**src/rtl/syn_hex_led_ctrl.sv**
```systemverilog
// Local-bus slave driving the DE1 HEX0..3 digits, LEDR and LEDG with a reset-status overlay.
// Optional digit blinking is compiled in with SYN_HEX_BLINK_EN.
module syn_hex_led_ctrl #(
  parameter int P_LB_DWIDTH = 32,
  parameter int P_LB_AWIDTH = 16,
  parameter int P_BLINK_DIV = 25000000
) (
  input  logic                   clk,
  input  logic                   rst,
  input  logic                   lb_wr_en,
  input  logic                   lb_rd_en,
  input  logic [P_LB_AWIDTH-1:0] lb_addr,
  input  logic [P_LB_DWIDTH-1:0] lb_wr_data,
  output logic [P_LB_DWIDTH-1:0] lb_rd_data,
  output logic                   lb_rd_valid,
  input  logic [2:0]             rst_status,
  output logic [6:0]             hex0,
  output logic [6:0]             hex1,
  output logic [6:0]             hex2,
  output logic [6:0]             hex3,
  output logic [9:0]             ledr,
  output logic [7:0]             ledg
);

  function automatic logic [6:0] seg7(input logic [3:0] n);
    case (n)
      4'h0: seg7 = 7'h40; 4'h1: seg7 = 7'h79; 4'h2: seg7 = 7'h24; 4'h3: seg7 = 7'h30;
      4'h4: seg7 = 7'h19; 4'h5: seg7 = 7'h12; 4'h6: seg7 = 7'h02; 4'h7: seg7 = 7'h78;
      4'h8: seg7 = 7'h00; 4'h9: seg7 = 7'h10; 4'hA: seg7 = 7'h08; 4'hB: seg7 = 7'h03;
      4'hC: seg7 = 7'h46; 4'hD: seg7 = 7'h21; 4'hE: seg7 = 7'h06; default: seg7 = 7'h0E;
    endcase
  endfunction

  logic                   mapped;
  logic [2:0]             a;
  logic [15:0]            hex_val_q, hex_val_d;
  logic [3:0]             en_q, en_d;
  logic [3:0]             mask_q;
  logic [3:0]             blank;
  logic [6:0]             ledr_q, ledr_d;
  logic [7:0]             ledg_q, ledg_d;
  logic [P_LB_DWIDTH-1:0] rd_mux, rd_data_q;
  logic                   rd_valid_q;
  logic [3:0][6:0]        hex_q, hex_d;
  logic [9:0]             ledr_out_q;
  logic [7:0]             ledg_out_q;
  logic                   unused_ok;

  assign unused_ok = ^lb_wr_data;
  assign mapped    = (lb_addr[P_LB_AWIDTH-1:3] == '0);
  assign a         = lb_addr[2:0];

`ifdef SYN_HEX_BLINK_EN
  localparam int CW = $clog2(P_BLINK_DIV);
  logic [CW-1:0] cnt_q, cnt_d;
  logic          phase_q, phase_d;
  logic [3:0]    mask_d;

  always_comb begin
    cnt_d   = cnt_q + 1'b1;
    phase_d = phase_q;
    if (cnt_q == CW'(P_BLINK_DIV - 1)) begin
      cnt_d   = '0;
      phase_d = ~phase_q;
    end
  end

  always_ff @(posedge clk) begin
    if (rst) begin
      cnt_q   <= '0;
      phase_q <= 1'b0;
      mask_q  <= '0;
    end else begin
      cnt_q   <= cnt_d;
      phase_q <= phase_d;
      mask_q  <= mask_d;
    end
  end

  assign blank = mask_q & {4{phase_q}};
`else
  assign mask_q = '0;
  assign blank  = '0;
`endif

  always_comb begin
    hex_val_d = hex_val_q;
    en_d      = en_q;
    ledr_d    = ledr_q;
    ledg_d    = ledg_q;
`ifdef SYN_HEX_BLINK_EN
    mask_d    = mask_q;
`endif
    if (lb_wr_en && mapped) begin
      case (a)
        3'd0: hex_val_d = lb_wr_data[15:0];
        3'd1: begin
          en_d = lb_wr_data[3:0];
`ifdef SYN_HEX_BLINK_EN
          mask_d = lb_wr_data[7:4];
`endif
        end
        3'd2: ledr_d = lb_wr_data[6:0];
        3'd3: ledg_d = lb_wr_data[7:0];
        default: ;
      endcase
    end
  end

  // Read mux sees current registers, so a same-cycle write returns the old value.
  always_comb begin
    rd_mux = '0;
    if (mapped) begin
      case (a)
        3'd0: rd_mux[15:0] = hex_val_q;
        3'd1: rd_mux[7:0]  = {mask_q, en_q};
        3'd2: rd_mux[6:0]  = ledr_q;
        3'd3: rd_mux[7:0]  = ledg_q;
        3'd4: begin
          rd_mux[2:0]  = ~rst_status;
          rd_mux[15:8] = 8'h5A;
        end
        default: ;
      endcase
    end
  end

  always_comb begin
    for (int i = 0; i < 4; i++)
      hex_d[i] = (en_q[i] && !blank[i]) ? seg7(hex_val_q[4*i +: 4]) : 7'h7F;
  end

  always_ff @(posedge clk) begin
    if (rst) begin
      hex_val_q  <= '0;
      en_q       <= '0;
      ledr_q     <= '0;
      ledg_q     <= '0;
      rd_data_q  <= '0;
      rd_valid_q <= 1'b0;
      hex_q      <= {4{7'h7F}};
      ledr_out_q <= '0;
      ledg_out_q <= '0;
    end else begin
      hex_val_q  <= hex_val_d;
      en_q       <= en_d;
      ledr_q     <= ledr_d;
      ledg_q     <= ledg_d;
      rd_valid_q <= lb_rd_en;
      rd_data_q  <= lb_rd_en ? rd_mux : '0;
      hex_q      <= hex_d;
      ledr_out_q <= {~rst_status, ledr_q};
      ledg_out_q <= ledg_q;
    end
  end

  assign lb_rd_data  = rd_data_q;
  assign lb_rd_valid = rd_valid_q;
  assign hex0        = hex_q[0];
  assign hex1        = hex_q[1];
  assign hex2        = hex_q[2];
  assign hex3        = hex_q[3];
  assign ledr        = ledr_out_q;
  assign ledg        = ledg_out_q;

endmodule

```
**config.mk**
```make
export PLATFORM = ihp-sg13g2
export DESIGN_NAME = syn_hex_led_ctrl
export DESIGN_NICKNAME = d
export VERILOG_FILES = /design/src/rtl/syn_hex_led_ctrl.sv
export SDC_FILE = /design/constraint.sdc
export NUM_CORES = 1
export LEC_CHECK = 0
export BUFFER_PORTS_ARGS = -buffer_cell sg13g2_buf_4
export CAP_MARGIN = 20
export CORE_ASPECT_RATIO = 1.4
export CORE_MARGIN = 20
export CORE_UTILIZATION = 48
export CTS_CLUSTER_SIZE = 5
export DETAILED_ROUTE_END_ITERATION = 6
export HOLD_SLACK_MARGIN = 0.06
export PLACE_DENSITY = 0.78
export SETUP_SLACK_MARGIN = 0.2
export SYNTH_ARGS = -nofsm -noshare
export SYNTH_HDL_FRONTEND = slang
export SYNTH_SLANG_ARGS = --single-unit
```
**constraint.sdc**
```tcl
create_clock -name clk -period 1.5 [get_ports clk]
set_clock_uncertainty 0.1 [all_clocks]
set_input_delay 0.3 -clock clk [delete_from_list [all_inputs] [get_ports clk]]
set_output_delay 0.3 -clock clk [all_outputs]
set_load 0.03 [all_outputs]
```
## Word level (Yosys, flattened, before mapping)

Memory sizes are Yosys's and may differ from the RTL's. A register that Yosys moved wholly into a read port is not among the register bits.
Cells that the tools add are included.

- Bits in registers: 86
- Bits in read-only memories: 448
- Input port bits: 55
- Output and inout port bits: 79
- Word-level logic and storage cells: 40
- Memories: 4

Memories:

| name | words | width | read ports | clocked after memory_dff | wr ports | line | text |
|---|---|---|---|---|---|---|---|
| (no name shown) | 16 | 7 | 1 | 1 | 0 | 26 | `case (n)` |
| (no name shown) | 16 | 7 | 1 | 1 | 0 | 26 |  |
| (no name shown) | 16 | 7 | 1 | 1 | 0 | 26 |  |
| (no name shown) | 16 | 7 | 1 | 1 | 0 | 26 |  |

- Eq/ne operators: 4
- Mux-type cells: 4
- Bitwise operators: 7
- Reductions and logical operators: 12

Operator list:

| kind | count |
|---|---|
| case mux 4 bit (4 select lines) | 1 |
| case mux 8 bit (2 select lines) | 1 |
| case mux 3 bit (5 select lines) | 1 |
| zero test 13 bit | 1 |
| AND reduction 2 bit | 4 |
| OR reduction 2 bit | 4 |
| == test 3 x 2 -> 1 bit, second input constant | 2 |
| inverter 1 bit | 6 |
| == test 3 x 1 -> 1 bit, second input constant | 1 |
| == test 3 bit, second input constant | 1 |
| zero test 3 bit | 1 |
| inverter 3 bit | 1 |
| OR reduction 3 bit | 1 |
| case mux 1 bit (2 select lines) | 1 |
| logical AND 1 bit | 1 |

## Longest topological paths before layout

- Depth after elaboration: 3
- Depth in mapped cells: 6
- Gate-level depth less buffers: 4

## Least setup slack after synthesis

No wires, ideal clock.

- Path type: input-to-reg
- Start: input lb_addr[15]
- End: register hex_val_q[5]
- Library setup time: 122 ps
- Arrival: 1340 ps
- Data required time: 1278 ps
- Setup slack: -62 ps
- Stages: 5
- Path buffers: 1
- Cells stage by stage: nor4_2 > nand4_1 > nor3_2 > buf_8 > mux2_1

- Longest elaborated chain between the ends: 3

RTL lines:

| what | line | text |
|---|---|---|
| start: declaration | 12 | `input logic [P_LB_AWIDTH-1:0] lb_addr,` |
| zero test 13 bit | 50 | `assign mapped = (lb_addr[P_LB_AWIDTH-1:3] == '0);` |
| logical AND 1 bit | 94 | `if (lb_wr_en && mapped) begin` |
| AND reduction 2 bit (no line) | -- |  |
| end signal: assignment | 145 | `hex_val_q <= hex_val_d;` |
| end: declaration | 36 | `logic [15:0] hex_val_q, hex_val_d;` |

Every way passes these cells.
A chain may end at the register's enable or synchronous reset.

## Worst setup path in the final report

- Start: input lb_addr[15]
- End: register hex_val_q[1]

Same word-level chain as after synthesis.

==> flow_summary_export.csv <==
group,metric,value,unit
outcome,status,"finished with violations",
outcome,violations,"max-fanout violations",
min_path,hold_start,"lb_addr[2]",
timing,holdWs,0.1185,ns
critical_path,reg2reg_to,"hex0[3]",
routing,first_pass_iters,4,
power,ir_worst_vdd,0.01107,V
min_path,whs_endpoint,"lb_rd_data[0]",
power,p_switching,0.8882,mW
global_route,grt_usage,7.732,%
layout,multi_input_area,3119,sq um
clock_tree,cts_made_buffers,17,
synthesis,ys_warn_count,1,
timing,maxSlewViolCount,0,
layout,drive_above_1_share,19.91,%
timing,clock.fmax,0.8285,GHz
global_route,grt-ovfl-total,0,
power,total_leakage_power,408.5,nW
layout,final_cells,698,
timing,setup_viol,0,
placement,gp_congestion,0.5853,
synthesis,netlist_area,8355,sq um
power,comb_power_share,3.4,%
die,ioPinCount,134,
layout,area_growth,38.50,%
layout,num_antenna_cells,0,
routing,drt_wl_total,16720,um
global_route,grt_pass1_wl,25420,um
routing,vias,3768,
clock_tree,clk_pin_slew,0.03,ns
critical_path,required,1.57,ns
timing,worstMarginPinSlew,0.2376,ns
global_route,grt_pass1_vias,3708,
critical_path,reg2regPathDepth,5,
clock_tree,htreeDepth,4,
timing,hold_viol_final,0,
layout,final_util,69.03,%
power,p_seq_share,56.9,%
die,core,16770,sq um
die,initial_core_util,49.84,%
min_path,holdCritPathClass,"input port to register",
layout,mostFrequentLayoutCells,"buf_4 (101), dfrbpq_1 (98), tiehi (98), nor2b_1 (53), nor2_1 (47)",
clock_tree,cts_tree,"done",
clock_tree,cts_sinks,98,
power,swShare,14.72,%
die,die-area,29710,sq um
routing,final_antenna_net_count,0,
critical_path,end_kind,"register",
power,clock_power_share,39.7,%
timing,finalCritPeriodShare,80.46,%
synthesis,syn_inst,453,
clock_tree,post_cts.repair.setup_buffers,0,
timing,drv_fanout,1,
routing,drt-wirelength-per-cell,23.96,um
synthesis,syn_area_per_cell,18.44,sq um
clock_tree,cts_resized,0,
critical_path,rrSetupSlack,0.32,ns
layout,fin_area,11570,sq um
synthesis,post_synth_num_cell_types,31,
critical_path,crit_arrival,1.28,ns
timing,relSlewSlack,90.53,%
layout,register_area,4801,sq um
min_path,hold_path_depth,3,
clock_tree,cts_buffer_depth,2,
global_route,grt_max_degree,17,
critical_path,path_max_fanout,8,
synthesis,ys_seq_area_share,57.46,%
critical_path,r2r-start,"hex_val_q[1]",
die,num_tap_cells,0,
timing,rsz0062_at_grt,"false",
critical_path,criticalPathCategory,"input port to register",
layout,fillCellCount,768,
global_route,grt_antenna_before_repair,0,
run,drv_cap,0,
routing,viasPerCell,5.398,
die,die-height,196.1,um
die,fp.dieW,151.5,um
layout,nets,741,
placement,port_buffers,101,
synthesis,ys_seq_elements,98,
placement,dp_hpwl,13640,um
clock_tree,insertion_delay,0.30,ns
critical_path,start_kind,"input port",
routing,drt_iter0_drc,201,
layout,final_common_cell,"buf_4",
synthesis,synth_flop_cell,"dfrbpq_1",
placement,post_dp_cell_area,10670,sq um
power,power_density,521.5,nW/um^2
power,p_int,5.146,mW
die,num_rows,40,
clock_tree,cts-root-buf,"buf_8",
routing,drc_errors,0,
timing,min_period,1.207,ns
placement,dp.cells,662,
==> worst max path at each step <==
stage	cells after the start	startpoint	end
floorplan	5	lb_addr[15]	hex_val_q[5]
global placement	7	lb_addr[15]	hex_val_q[3]
detailed placement	7	lb_addr[15]	hex_val_q[3]
CTS	7	lb_addr[15]	hex_val_q[4]
global route	7	lb_addr[15]	hex_val_q[1]
finish	7	lb_addr[15]	hex_val_q[1]
==> power groups by stage <==
stage               clock [mW]  combinational (mW)  sequential, mW
finish                    2.39               0.207            3.43
global placement             0               0.189            3.46
detailed placement           0               0.191            3.46
CTS                       2.44               0.197            3.43
floorplan                    0               0.114            3.47
global route              2.53               0.227            3.43
==> state kept, by name, indices dropped and copies added, names as in the netlist <==
register,count
hex_val_q,16
ledr,10
hex1,7
hex0,7
ledr_q,7
en_q,4
lb_rd_data,16
hex2,7
ledg_q,8
lb_rd_valid,1
ledg,8
hex3,7
==> area by class of cell <==
type,count,share of cell area [%]
multi-input combinational,292,26.95
tie,114,7.150
clock buffer,17,6.475
sequential,98,41.49
inverter,20,0.9407
timing repair buffer,143,16.34
clock inverter,14,0.6585
==> synthesized netlist by cell type (2+ instances only) <==
library cell | number | area [sq um]
and2_1 | 12 | 108.9
or2_1 | 10 | 90.72
o21ai_1 | 29 | 263.1
nand2_1 | 7 | 50.80
nor2_1 | 48 | 348.4
nor4_1 | 2 | 21.77
nor4_2 | 4 | 87.09
xor2_1 | 2 | 29.03
nand3_1 | 20 | 181.4
nand2b_1 | 7 | 63.50
nand3b_1 | 2 | 25.40
nor2b_1 | 53 | 480.8
a221oi_1 | 2 | 29.03
dfrbpq_1 | 98 | 4801
nor3_1 | 21 | 190.5
buf_1 | 39 | 283.0
inv_1 | 20 | 108.9
mux2_2 | 6 | 119.8
mux4_1 | 2 | 76.20
a21oi_1 | 15 | 136.1
and3_1 | 3 | 38.10
mux2_1 | 35 | 635.0
a22oi_1 | 8 | 86.79
==> stage by stage <==
| step | TNS [ns] | total power [mW] | worst slack (ns) |
|---|---|---|---|
| global route | 0 | 6.194 | 0.2462 |
| finish | 0 | 6.034 | 0.2930 |
| floorplan | -0.8966 | 3.583 | -0.05381 |
| detailed placement | -0.2794 | 3.655 | -0.03444 |
| CTS | 0 | 6.069 | 0.2766 |
| global placement | -0.08306 | 3.653 | -0.01644 |
==> layer usage <==
layer   wire (um)  vias up  global-route usage, %
Metal2       9143     1685                  20.30
Metal4        676        0                 0.3234
Metal1          -     1961                      -
Metal3       6903      122                  11.45
Metal5          0        -                      0
==> cell families after synthesis <==
group	count (synthesis)	share of synthesized area, %
and+or+nand+nor	192	20.67
DFF	98	57.46
buffers and inverters	61	5.082
AOI/OAI and AO/OA	55	6.316
muxes	43	9.946
xor gates and xnor gates	2	0.3475
other	2	0.1737
==> worst max-delay path, cell delays in order <==
cell and delay [ns]:
buf_4 0.06, nor4_2 0.16, nand4_1 0.14, buf_2 0.14, nor3_2 0.16, buf_8 0.14
mux2_2 0.18
==> repair_timing <==
action | CTS | global route
hold buffers | 3 | 2
endpoints found under the setup margin | 0 | 0
endpoints found under the hold margin | 3 | 2
Note: power is estimated with default switching activity, not from simulation.
